`src/rtl/mem_port_arbiter_pkg.sv`:
```
// Shared encodings for the unified memory port arbiter.
// FSM states and transaction owner.
package mem_port_arbiter_pkg;

  typedef enum logic [1:0] {
    IDLE = 2'd0,
    BUSY = 2'd1,
    RESP = 2'd2
  } state_e;

  typedef enum logic {
    OWN_IF = 1'b0,
    OWN_D  = 1'b1
  } owner_e;

  localparam int CNT_W = 3;

endpackage

```
`src/rtl/mem_port_arbiter_starve_counter.sv`:
```
// arb_starve_counter: counts data grants made while fetch waits.
// Ports: CLK, reset, if_req, d_grant, if_grant in; force_if out.
module arb_starve_counter
  import mem_port_arbiter_pkg::*;
#(
  parameter int STARVE_MAX = 4
) (
  input  logic CLK,
  input  logic reset,
  input  logic if_req,
  input  logic d_grant,
  input  logic if_grant,
  output logic force_if
);

  logic [CNT_W-1:0] cnt;

  always_ff @(posedge CLK) begin
    if (reset) begin
      cnt <= '0;
    end else if (if_grant) begin
      cnt <= '0;
    end else if (d_grant && if_req) begin
      cnt <= cnt + 1'b1;
    end
  end

  assign force_if = if_req && (cnt == CNT_W'(STARVE_MAX));

endmodule

```
`src/rtl/mem_port_arbiter.sv`:
```
// mem_port_arbiter: shares one single-port memory between fetch and data.
// Ports: CLK/reset, if_* fetch port, d_* data port, mem_* memory side.
// Build option ARB_STARVE_GUARD_EN: bounded data priority over fetch.
module mem_port_arbiter
  import mem_port_arbiter_pkg::*;
#(
  parameter int ADDR_W     = 64,
  parameter int DATA_W     = 64,
  parameter int STARVE_MAX = 4
) (
  input  logic              CLK,
  input  logic              reset,
  input  logic              if_req,
  input  logic [ADDR_W-1:0] if_addr,
  output logic [31:0]       if_rdata,
  output logic              if_rvalid,
  output logic              if_stall,
  input  logic              d_req,
  input  logic              d_we,
  input  logic [ADDR_W-1:0] d_addr,
  input  logic [DATA_W-1:0] d_wdata,
  output logic [DATA_W-1:0] d_rdata,
  output logic              d_done,
  output logic              d_stall,
  output logic              mem_req,
  output logic              mem_we,
  output logic [ADDR_W-1:0] mem_addr,
  output logic [DATA_W-1:0] mem_wdata,
  input  logic [DATA_W-1:0] mem_rdata,
  input  logic              mem_ack
);

  state_e state_q, state_d;
  owner_e owner_q, owner_d;
  logic   we_q;
  logic   grant_d, grant_if;
  logic   force_if;

`ifdef ARB_STARVE_GUARD_EN
  arb_starve_counter #(
    .STARVE_MAX(STARVE_MAX)
  ) u_starve (
    .CLK     (CLK),
    .reset   (reset),
    .if_req  (if_req),
    .d_grant (grant_d),
    .if_grant(grant_if),
    .force_if(force_if)
  );
`else
  assign force_if = 1'b0;
`endif

  always_comb begin
    state_d  = state_q;
    owner_d  = owner_q;
    grant_d  = 1'b0;
    grant_if = 1'b0;
    case (state_q)
      IDLE: begin
        if (d_req && !force_if) begin
          grant_d = 1'b1;
          owner_d = OWN_D;
          state_d = BUSY;
        end else if (if_req) begin
          grant_if = 1'b1;
          owner_d  = OWN_IF;
          state_d  = BUSY;
        end
      end
      BUSY:    if (mem_ack) state_d = RESP;
      RESP:    state_d = IDLE;
      default: state_d = IDLE;
    endcase
  end

  always_ff @(posedge CLK) begin
    if (reset) begin
      state_q   <= IDLE;
      owner_q   <= OWN_IF;
      we_q      <= 1'b0;
      mem_addr  <= '0;
      mem_wdata <= '0;
      if_rdata  <= '0;
      d_rdata   <= '0;
    end else begin
      state_q <= state_d;
      owner_q <= owner_d;
      if (grant_d) begin
        mem_addr  <= d_addr;
        we_q      <= d_we;
        mem_wdata <= d_wdata;
      end else if (grant_if) begin
        mem_addr  <= if_addr;
        we_q      <= 1'b0;
        mem_wdata <= '0;
      end
      if (state_q == BUSY && mem_ack) begin
        if (owner_q == OWN_D && !we_q)
          d_rdata <= mem_rdata;
        // Registered address picks the 32-bit half, immune to if_addr churn.
        if (owner_q == OWN_IF)
          if_rdata <= mem_addr[2] ? mem_rdata[63:32] : mem_rdata[31:0];
      end
    end
  end

  assign mem_req   = (state_q == BUSY);
  assign mem_we    = mem_req && we_q;
  assign if_rvalid = (state_q == RESP) && (owner_q == OWN_IF);
  assign d_done    = (state_q == RESP) && (owner_q == OWN_D);
  assign if_stall  = if_req && !if_rvalid;
  assign d_stall   = d_req && !d_done;

endmodule
```
`config.mk`:
```
export PLATFORM = ihp-sg13g2
export DESIGN_NAME = mem_port_arbiter
export DESIGN_NICKNAME = d
export VERILOG_FILES = /design/src/rtl/mem_port_arbiter_pkg.sv /design/src/rtl/mem_port_arbiter_starve_counter.sv /design/src/rtl/mem_port_arbiter.sv
export SDC_FILE = /design/constraint.sdc
export NUM_CORES = 1
export LEC_CHECK = 0
export ABC_AREA = 1
export BUFFER_PORTS_ARGS = -buffer_cell sg13g2_buf_4
export CORE_UTILIZATION = 52
export CTS_CLUSTER_SIZE = 5
export DETAILED_ROUTE_END_ITERATION = 12
export GPL_TIMING_DRIVEN = 0
export PLACE_DENSITY = 0.85
export REMOVE_ABC_BUFFERS = 1
export SETUP_SLACK_MARGIN = 0.2
export SYNTH_ARGS = -nofsm -noshare
export SYNTH_HDL_FRONTEND = slang
export SYNTH_SLANG_ARGS = --single-unit
```
`constraint.sdc`:
```
create_clock -name CLK -period 2.6 [get_ports CLK]
set_clock_uncertainty 0.2 [all_clocks]
set_input_delay 0.52 -clock CLK [delete_from_list [all_inputs] [get_ports CLK]]
set_output_delay 0.52 -clock CLK [all_outputs]
set_load 0.02 [all_outputs]
```
==> summary.txt, run 1 <==
clock root cell - buf_8
die area - 0.0550 mm²
n_diodes - 0
most frequent cells in the layout - 501 x buf_4, 228 x dfrbpq_1, 228 x tiehi
Reg power frac - 48.1%
Max Transition Viols Final - 0
Cells after Synth - 1288
Tapcells - 0
DIE WIDTH - 235 µm
row count - 52
TritonRoute pass-1 iters - 4
number of global-route vias before repair - 12046
Gate power share - 12.7%
worst vdd ir - 12600 µV
HP Class - register to register
Initial Util - 52.9%
Tot Pwr - 10.7 mW
slew margin rel. - 88.4%
Avg WL per Cell - 31.7 µm
f_max - 443 MHz
via count - 11874
Min Hold Slack - 103 ps
hold_buf cts - 0
commonest non-fill, non-tap cell in the layout - buf_4
initial antenna violation count - 0
pwr dens - 335 mW/mm²
max-cap violations - 0
CTS tree - built
CTS sink count - 228
Int Pwr - 8.57 mW
final hold vios - 0
gr usage total - 15.9%
Clock Tree Buf Depth - 3
gp weighted congestion - 0.637
Ports - 492
Distinct cells, synth - 26
switching part of the total - 19.6%
Worst Path Required - 2590 ps
DRC viols - 0
Final setup violation count - 0
post-route ant nets - 0
unrepaired setup endpoints after global routing - true
DR vias/cell - 5.59
share of layout cells above drive strength 1 - 30.8%
H-Tree Level Count - 3
Critical Path AT - 2250 ps
synthesized flop and latch total - 228
max-fanout violation count - 0
dpl ws - -601 ps
CP endpoint kind - register
YS warnings - 1
Die Y - 235 µm
top_reg_cell synth - dfrbpq_1
leakage - 771 nW
number of nets in the layout - 2384
critical path class - input pin to register
slew of the pin with the lowest slew margin - 290 ps
CP Launch Type - input pin
IO Port Bufs - 491
fill count - 1470
Core ar. - 0.0392 mm²
post-synthesis sequential area ratio - 53.9%
first-pass GRT wire length - 97800 µm
Detailed Route WL - 67400 µm
clock share of power - 39.2%
min Tclk post-route - 2260 ps
PnR worst setup slack - 340 ps
number of CTS-inserted buffers - 55
fin crit share - 86.9%
largest net degree at the start of global routing - 9
status - completed
Post-DP HPWL - 52900 µm
Skew-Pair Late Insertion Delay - 310 ps
GRT overflow - 0
area grow syn2layout - 53.5%
CP max FO - 8
1st-iter DRT viols - 894
Worst-path clk slew - 20 ps
NetSw - 2.09 mW
Syn Area/Cell - 16.1 µm²
R2R setup slack - 380 ps
Post-Syn Area - 0.0207 mm²
## sequential cells by signal (all words and copies together) (netlist names)
name       cells
d_rdata       64
mem_wdata     64
state_q        2
owner_q        1
we_q           1
mem_addr      64
if_rdata      32
## per-stage QoR
step	cells	area, µm²	TNS [ps]	utilization [%]
finish	2123	31800	0	81.2
global route	2123	31800	0	81.2
CTS	2122	31700	0	81.0
detailed placement	2062	29200	-47030	74.6
global placement	1904	28100	-345400	71.7
floorplan	1413	21000	-53160	-
## synthesized netlist by cell type, types with 2 or more instances
| cell type | n | area [µm²] |
|---|---|---|
| nand2_1 | 163 | 1180 |
| buf_2 | 34 | 308 |
| inv_4 | 2 | 21.8 |
| nor2_1 | 198 | 1440 |
| nand3_1 | 126 | 1140 |
| nor3_1 | 6 | 54.4 |
| buf_4 | 15 | 218 |
| dfrbpq_1 | 228 | 11200 |
| nor2b_1 | 66 | 599 |
| inv_1 | 131 | 713 |
| buf_8 | 16 | 377 |
| a22oi_1 | 65 | 705 |
| buf_16 | 6 | 272 |
| nor3_2 | 60 | 980 |
| a21oi_1 | 97 | 880 |
| o21ai_1 | 32 | 290 |
| buf_1 | 31 | 225 |
| nor2_2 | 4 | 43.5 |
## what timing repair did
| action | 4_1_cts | 5_1_grt |
|---|---|---|
| setup buffers | 2 | 1 |
| pin swaps | 1 | 1 |
| gates resized for setup | 22 | 20 |
| endpoints found under the hold margin | 0 | 0 |
| setup endpoints to repair | 130 | 80 |
## routing by layer
layer / routed length (µm) / global-route usage [%] / vias up
Metal1: - / - / 5793
Metal2: 33500 / 39.7 / 5545
Metal3: 30100 / 25.0 / 521
Metal4: 3610 / 0.617 / 15
Metal5: 105 / 0 / -
## power by group through the flow
stage / Clock [mW] / Sequential (mW) / Combinational [mW]
after floorplan: 0 / 5.26 / 0.401
after global placement: 0 / 5.16 / 1.19
after detailed placement: 0 / 5.15 / 1.29
after CTS: 4.18 / 5.12 / 1.32
after global routing: 4.31 / 5.13 / 1.45
final: 4.18 / 5.12 / 1.36
## path summary, 6_finish.rpt
path	depth (start not counted)	to	startpoint
setup reg to reg	14	mem_wdata[16]$_SDFFE_PP0P_	state_q[0]$_SDFFE_PP0P_
hold reg to reg	2	mem_addr[25]$_SDFFE_PP0P_	mem_addr[25]$_SDFFE_PP0P_
setup / recovery	15	mem_wdata[48]$_SDFFE_PP0P_	d_req
hold / removal	2	mem_addr[25]$_SDFFE_PP0P_	mem_addr[25]$_SDFFE_PP0P_
## critical path, cell delays in order
cell and delay (ps):
buf_4 80, buf_1 160, buf_4 170, buf_2 130, nor2_1 70, nor2_2 90, buf_2 130, buf_4 150
inv_8 30, buf_2 110, buf_1 130, buf_1 140, buf_2 150, a22oi_1 120, nor2_1 60
## kinds of logic after synthesis
logic type | share of synthesized area (%)
buffers and inverters | 10.4
AOI/OAI and AO/OA | 9.06
and+or+nand+nor | 26.5
other | 0.0351
DFF | 53.9
## cell type report
type	instances	area (µm²)	area share, %
inverter	135	760	2.39
multi-input combinational	822	7370	23.2
tie	228	1650	5.21
clock buffer	57	2390	7.52
timing repair buffer	652	8420	26.5
sequential	228	11200	35.1
clock inverter	1	7.26	0.0228
Note: power is estimated with default switching activity, not from simulation.
==> run 2, diff against run 1 <==
CELL_PAD_IN_SITES_DETAIL_PLACEMENT = 0   (was unset)
CELL_PAD_IN_SITES_GLOBAL_PLACEMENT = 1   (was unset)
CORE_UTILIZATION = 35   (was 52)
PLACE_DENSITY = unset   (was 0.85)
PLACE_DENSITY_LB_ADDON = 0.1   (was unset)
clock period = 1.83 ns   (was 2.6 ns; I/O delays follow)
==> summary.txt, run 2 (same netlist as run 1, synthesis figures left out) <==
status - completed
n_diodes - 0 (unchanged)
slowest CP cell - dfrbpq_1
Post-DP HPWL - 51900 µm (-1.9%)
area occupied by multi-input gates - 0.00737 mm² (about the same)
most frequent cells in the layout - 527 x buf_4, 228 x tiehi, 227 x dfrbpq_1
Reg area - 0.0112 mm² (about the same)
Metal4 WL - 970 µm (-73%)
final hold vios - 0 (unchanged)
dpl ws - -764 ps (-163 ps)
first-pass GRT wire length - 91300 µm (-6.7%)
Critical Path AT - 1540 ps (-710 ps)
R2R setup slack - 280 ps (-100 ps)
slew margin rel. - 88.4% (about the same)
initial antenna violation count - 0 (unchanged)
Final setup violation count - 0 (unchanged)
slew of the pin with the lowest slew margin - 291 ps (+0.924 ps)
max-fanout violation count - 0 (unchanged)
most frequent CP cell - buf_4
row count - 63 (+21%)
unrepaired setup endpoints after global routing - true
PnR worst setup slack - 278 ps (-62.9 ps)
area grow syn2layout - 55.0%
DR vias/cell - 5.08 (-9.2%)
clock root cell - buf_8
IO Port Bufs - 491 (unchanged)
Core ar. - 0.0578 mm² (+48%)
routed wl Metal3 - 29700 µm (-1.3%)
number of CTS-inserted buffers - 55 (unchanged)
worst-path cell chain - nor2_2 > buf_8 > nand2_1 > buf_2 > buf_4 > inv_2 > buf_4 > buf_4 > buf_4 > a22oi_1 > nor2_1
number of global-route vias before repair - 11514 (-4.4%)
CP Launch Type - register
leakage - 1860 nW (+140%)
largest net degree at the start of global routing - 9 (unchanged)
pwr dens - 472 mW/mm² (+41%)
CTS sink count - 228 (unchanged)
Tot Pwr - 15.1 mW (+42%)
HP Class - input pin to register
Die Y - 278 µm (+19%)
largest registers - d_rdata: 64 flops, mem_addr: 64 flops, mem_wdata: 64 flops
H-Tree Level Count - 3 (unchanged)
GRT overflow - 0 (unchanged)
critical path class - register to register
Initial Util - 35.8% (-17 points)
via count - 10781 (-9.2%)
CP max FO - 8 (unchanged)
Skew-Pair Late Insertion Delay - 310 ps (about the same)
Largest stage delay, worst path - 200 ps (+30 ps)
Worst Path Required - 1810 ps (-780 ps)
share of layout cells above drive strength 1 - 32.6% (+1.8 points)
max-cap violations - 0 (unchanged)
fin crit share - 84.8%
Ports - 492 (unchanged)
f_max - 644 MHz
DIE WIDTH - 278 µm (+19%)
Tapcells - 0 (unchanged)
CP startpoint - state_q[1]$_SDFFE_PP0P_
1st-iter DRT viols - 497 (-44%)
Metal2 wire length - 33300 µm (-0.80%)
gp weighted congestion - 0.594 (-6.7%)
Reg-to-Reg Start - state_q[1]$_SDFFE_PP0P_
hold_sp - mem_ack
number of nets in the layout - 2385 (+0.042%)
worst vdd ir - 32100 µV (+150%)
gr usage total - 10.6% (-5.3 points)
fill count - 3259 (+120%)
Worst R2R End - mem_wdata[4]$_SDFFE_PP0P_
Detailed Route WL - 64000 µm (-5.1%)
Worst-path clk slew - 20 ps (about the same)
die area - 0.0774 mm² (+41%)
Clock Tree Buf Depth - 3 (unchanged)
R2R depth - 11 (-3)
commonest non-fill, non-tap cell in the layout - buf_4
CTS tree - built
crit path to - mem_wdata[4]$_SDFFE_PP0P_
Avg WL per Cell - 30.1 µm (-5.1%)
Max Transition Viols Final - 0 (unchanged)
min Tclk post-route - 1550 ps
post-route ant nets - 0 (unchanged)
TritonRoute pass-1 iters - 4 (unchanged)
DRC viols - 0 (unchanged)
CP endpoint kind - register
-- run 2: changes by cell type in the layout (fill, tap and decap cells not counted), sizes merged --
| cell | delta |
|---|---|
| dlygate4sd3 | +1 |
-- run 2: how the worst min path moves through the flow --
stage | end | slack, ps | cells after the start
after floorplan | owner_q$_SDFFE_PP0P_ | 90 | 2
after global placement | mem_addr[29]$_SDFFE_PP0P_ | 100 | 2
after detailed placement | mem_addr[39]$_SDFFE_PP0P_ | 100 | 2
after CTS | d_rdata[59]$_SDFFE_PP0P_ | 0.1 | 3
after global routing | state_q[1]$_SDFFE_PP0P_ | 5 | 3
final | state_q[1]$_SDFFE_PP0P_ | 30 | 3
-- run 2: layout make-up --
class,instances,share of cell area (%)
flip-flops and latches,228,34.8
repair buffers,653,27.2
multi-input cells,822,23.0
clock buffers,57,7.45
tie cells,228,5.16
inverters,135,2.37
clock inverters,1,0.0226
-- run 2: power by group --
group          switching [mW]  internal, mW  total (mW)
clock network            1.82          4.14        5.96
registers               0.114          7.15        7.27
logic                   0.998         0.913        1.91
total                    2.93          12.2        15.1
-- run 2: metrics by stage --
step                      util (%)  std cells  area, µm²  hold slack [ps]  TNS, ps
final                         55.5       2124      32100             29.1        0
after global routing          55.5       2124      32100             5.11        0
after CTS                     55.2       2120      31900            0.131        0
after detailed placement      50.5       2062      29200             98.2   -98230
after global placement        48.6       1904      28100             95.2  -570590
after floorplan                  -       1413      21000             94.4  -182730
-- run 2: metal layers --
layer	GRT usage [%]	vias to the layer above	part of all wire, %
Metal5	0	-	0
Metal4	0	0	1.5
Metal3	17.8	108	46
Metal2	25.4	4875	52
Metal1	-	5798	-
-- run 2: worst max-delay path, delay by kind of cell (launching register included) --
kind / cells / cell delay (ps)
compound gates: 1 / 80
simple gates: 3 / 200
buf+inv: 7 / 730
flops: 1 / 200
-- run 2: repair_timing --
| action | 4_1_cts | 5_1_grt |
|---|---|---|
| setup buffers | 1 | 3 |
| hold buffers | 0 | 1 |
| pin swaps | 1 | 2 |
| endpoints found under the hold margin | 0 | 1 |
| endpoints found under the setup margin | 229 | 154 |
| gates resized for setup | 91 | 31 |
==> run 3, diff against run 2 <==
ABC_AREA = 0   (was 1)
CORE_UTILIZATION = 39   (was 35)
clock period = 1.6 ns   (was 1.83 ns; I/O delays follow)
==> summary.txt, run 3 <==
status - finished with violations
violated checks - setup timing
CTS tree - built
Initial Util - 39.6% (+3.8 points)
Post-DP HPWL - 53000 µm (+2.1%)
Worst-path clk slew - 20 ps (about the same)
number of nets in the layout - 2451 (+2.8%)
max-fanout violation count - 0 (unchanged)
Core ar. - 0.0537 mm² (-7.2%)
die area - 0.0721 mm² (-6.9%)
hold_sp - if_addr[59]
unrepaired setup endpoints after global routing - true
worst vdd ir - 28200 µV (-12%)
DRC viols - 0 (unchanged)
Detailed Route WL - 69300 µm (+8.3%)
gp weighted congestion - 0.576 (-3.2%)
PnR worst setup slack - -411 ps (-689 ps)
1st-iter DRT viols - 544 (+9.5%)
n_diodes - 0 (unchanged)
GRT Metal4 Usage - 0.125% (+0.13 points)
YS warnings - 1 (unchanged)
final hold vios - 0 (unchanged)
routed wl Metal3 - 32200 µm (+8.2%)
CP Launch Type - register
Cells after Synth - 1210 (-6.1%)
fin crit share - 126% (+41 points)
Int Pwr - 14.5 mW (+19%)
Reg-to-Reg Start - state_q[1]$_SDFFE_PP0P_
slew of the pin with the lowest slew margin - 226 ps (-64.3 ps)
Final setup violation count - 4 (+4)
number of CTS-inserted buffers - 55 (unchanged)
share of the synthesized area in the top cell type - 52.5% (-1.4 points)
hold path endpoint - mem_addr[59]$_SDFFE_PP0P_
first-pass GRT wire length - 99200 µm (+8.6%)
synth cell count leaders - 228 x dfrbpq_1, 131 x nor2b_1, 130 x o21ai_1, 100 x a21oi_1, 96 x mux2_1
post-synthesis sequential area ratio - 52.5% (-1.4 points)
Clock Tree Buf Depth - 3 (unchanged)
max-cap violations - 0 (unchanged)
leakage - 1440 nW (-22%)
area leader, netlist - dfrbpq_1
switching part of the total - 19.6% (+0.26 points)
top_reg_cell synth - dfrbpq_1
Global Route Metal2 Usage - 29.4% (+3.9 points)
GR Util Metal3 - 20.2% (+2.4 points)
HP Class - input pin to register
share of layout cells above drive strength 1 - 33.2% (+0.62 points)
Ports - 492 (unchanged)
clock root cell - buf_8
f_max - 497 MHz (-23%)
synthesized flop and latch total - 228 (unchanged)
Max Transition Viols Final - 0 (unchanged)
Cell Area, Placed - 0.0301 mm² (+2.8%)
fin util - 68.2% (+13 points)
CP endpoint kind - register
Tapcells - 0 (unchanged)
number of global-route vias before repair - 12312 (+6.9%)
largest net degree at the start of global routing - 9 (unchanged)
Worst Path Required - 1600 ps (-210 ps)
Die Y - 269 µm (-3.5%)
row count - 61 (-3.2%)
IO Port Bufs - 491 (unchanged)
gr usage total - 12.2% (+1.6 points)
TritonRoute pass-1 iters - 5 (+1)
R2R setup slack - -410 ps (-690 ps)
Worst R2R End - if_rdata[13]$_SDFFE_PP0P_
pwr dens - 492 mW/mm² (+4.3%)
fin area - 0.0366 mm² (+14%)
commonest non-fill, non-tap cell in the layout - buf_4
area grow syn2layout - 72.1%
hold path cells - 3 (unchanged)
Metal2 wire length - 35400 µm (+6.5%)
top cells by area, synth - dfrbpq_1 53%, mux2_1 8.2%, nor2b_1 5.6%
Syn Area/Cell - 17.6 µm² (+9.3%)
Metal4 WL - 1680 µm (+73%)
NetSw - 3.53 mW (+21%)
Reg power frac - 46.1% (-1.9 points)
top-count cell post-synth - dfrbpq_1
DR vias/cell - 5.41 (+6.5%)
DIE WIDTH - 269 µm (-3.5%)
Post-Syn Area - 0.0213 mm² (+2.7%)
R2R depth - 21 (+10)
H-Tree Level Count - 3 (unchanged)
post-route ant nets - 0 (unchanged)
Critical Path AT - 2010 ps (+470 ps)
slew margin rel. - 91.0% (+2.6 points)
via count - 11840 (+9.8%)
GRT overflow - 0 (unchanged)
Distinct cells, synth - 25 (-3.8%)
most frequent cells in the layout - 497 x buf_4, 228 x tiehi, 226 x dfrbpq_1
Gate power share - 15.9% (+3.3 points)
initial antenna violation count - 0 (unchanged)
Skew-Pair Late Insertion Delay - 320 ps (about the same)
CP max FO - 3 (-5)
Avg WL per Cell - 31.7 µm (+5.1%)
clock share of power - 38.0% (-1.4 points)
critical path class - register to register
grt peak-use layer - Metal2
CTS sink count - 228 (unchanged)
largest registers - d_rdata: 64 flops, mem_addr: 64 flops, mem_wdata: 64 flops
min Tclk post-route - 2010 ps (+459 ps)
==> run 3: cell types whose count changed after synthesis, moves of 63 or more <==
cell,change
a221oi_1,+63
a22oi_1,-65
nand2_1,-160
o21ai_1,+98
nor2_1,-197
mux2_1,+96
nand2b_1,+66
inv_1,-66
nor2b_1,+65
==> run 3: how the worst max path moves through the flow <==
stage | startpoint | endpoint
floorplan | state_q[1]$_SDFFE_PP0P_ | d_rdata[0]$_SDFFE_PP0P_
global placement | state_q[0]$_SDFFE_PP0P_ | mem_addr[32]$_SDFFE_PP0P_
detailed placement | d_req | mem_addr[38]$_SDFFE_PP0P_
CTS | state_q[1]$_SDFFE_PP0P_ | if_rdata[13]$_SDFFE_PP0P_
global route | state_q[1]$_SDFFE_PP0P_ | if_rdata[13]$_SDFFE_PP0P_
finish | state_q[1]$_SDFFE_PP0P_ | if_rdata[13]$_SDFFE_PP0P_
==> run 3: what timing repair did <==
item                       in CTS  in global routing
setup endpoints to repair     234                222
hold endpoints to repair       66                  0
hold buffers                   66                  0
setup buffers                  66                 12
resized for setup             259                 85
pin swaps                      41                 61
==> run 3: routing by layer <==
layer   share of wire (%)  up-vias
Metal1                  -     6114
Metal2                 51     5510
Metal3                 46      216
Metal4                2.4        0
Metal5                  0        -
==> run 3: kinds of logic after synthesis <==
group | share of synthesized area [%]
simple gates | 17.1
compound gates | 14.2
flops | 52.5
buf+inv | 7.95
mux | 8.19
other cells | 0.0341
==> run 3: worst max-delay path, cell delays in order (launching register included) <==
cell	delay (ps)
dfrbpq_2	180
nand2b_2	120
buf_2	90
buf_2	80
buf_1	70
buf_1	60
buf_1	60
buf_2	70
buf_2	70
buf_2	80
buf_1	70
buf_1	60
buf_1	60
buf_1	60
buf_1	60
buf_1	60
buf_1	70
buf_1	70
buf_1	70
buf_2	80
nor3_2	100
nor3_2	40
==> run 3: layout make-up <==
cell class              count  area [µm²]
clock buffers              57        2390
clock inverters             1        7.26
fillers                  2544       17100
inverters                  67         379
multi-input cells         790        8560
flip-flops and latches    228       11200
tie cells                 228        1650
repair buffers            819       12400
==> run 3: per-stage QoR <==
stage          hold slack (ps)  power [mW]  std cells  setup WS (ps)  TNS, ps
6_report                  59.3        18.0       2190           -411     -686
5_1_grt                   21.1        18.5       2190           -504    -1230
4_1_cts                   19.5        17.9       2178           -186     -394
3_5_place_dp              88.3        10.5       1988          -1380  -137540
3_3_place_gp              82.5        10.4       1804          -4490  -686460
2_1_floorplan             93.8        9.22       1313          -2090  -292250
==> run 3: power by group through the flow <==
stage                     logic, mW  clock network (mW)  registers [mW]
after detailed placement       2.19                   0            8.34
after global placement         2.08                   0            8.36
after global routing           3.05                7.11            8.32
final                          2.86                6.85            8.30
after floorplan               0.696                   0            8.53
after CTS                      2.72                6.87            8.29
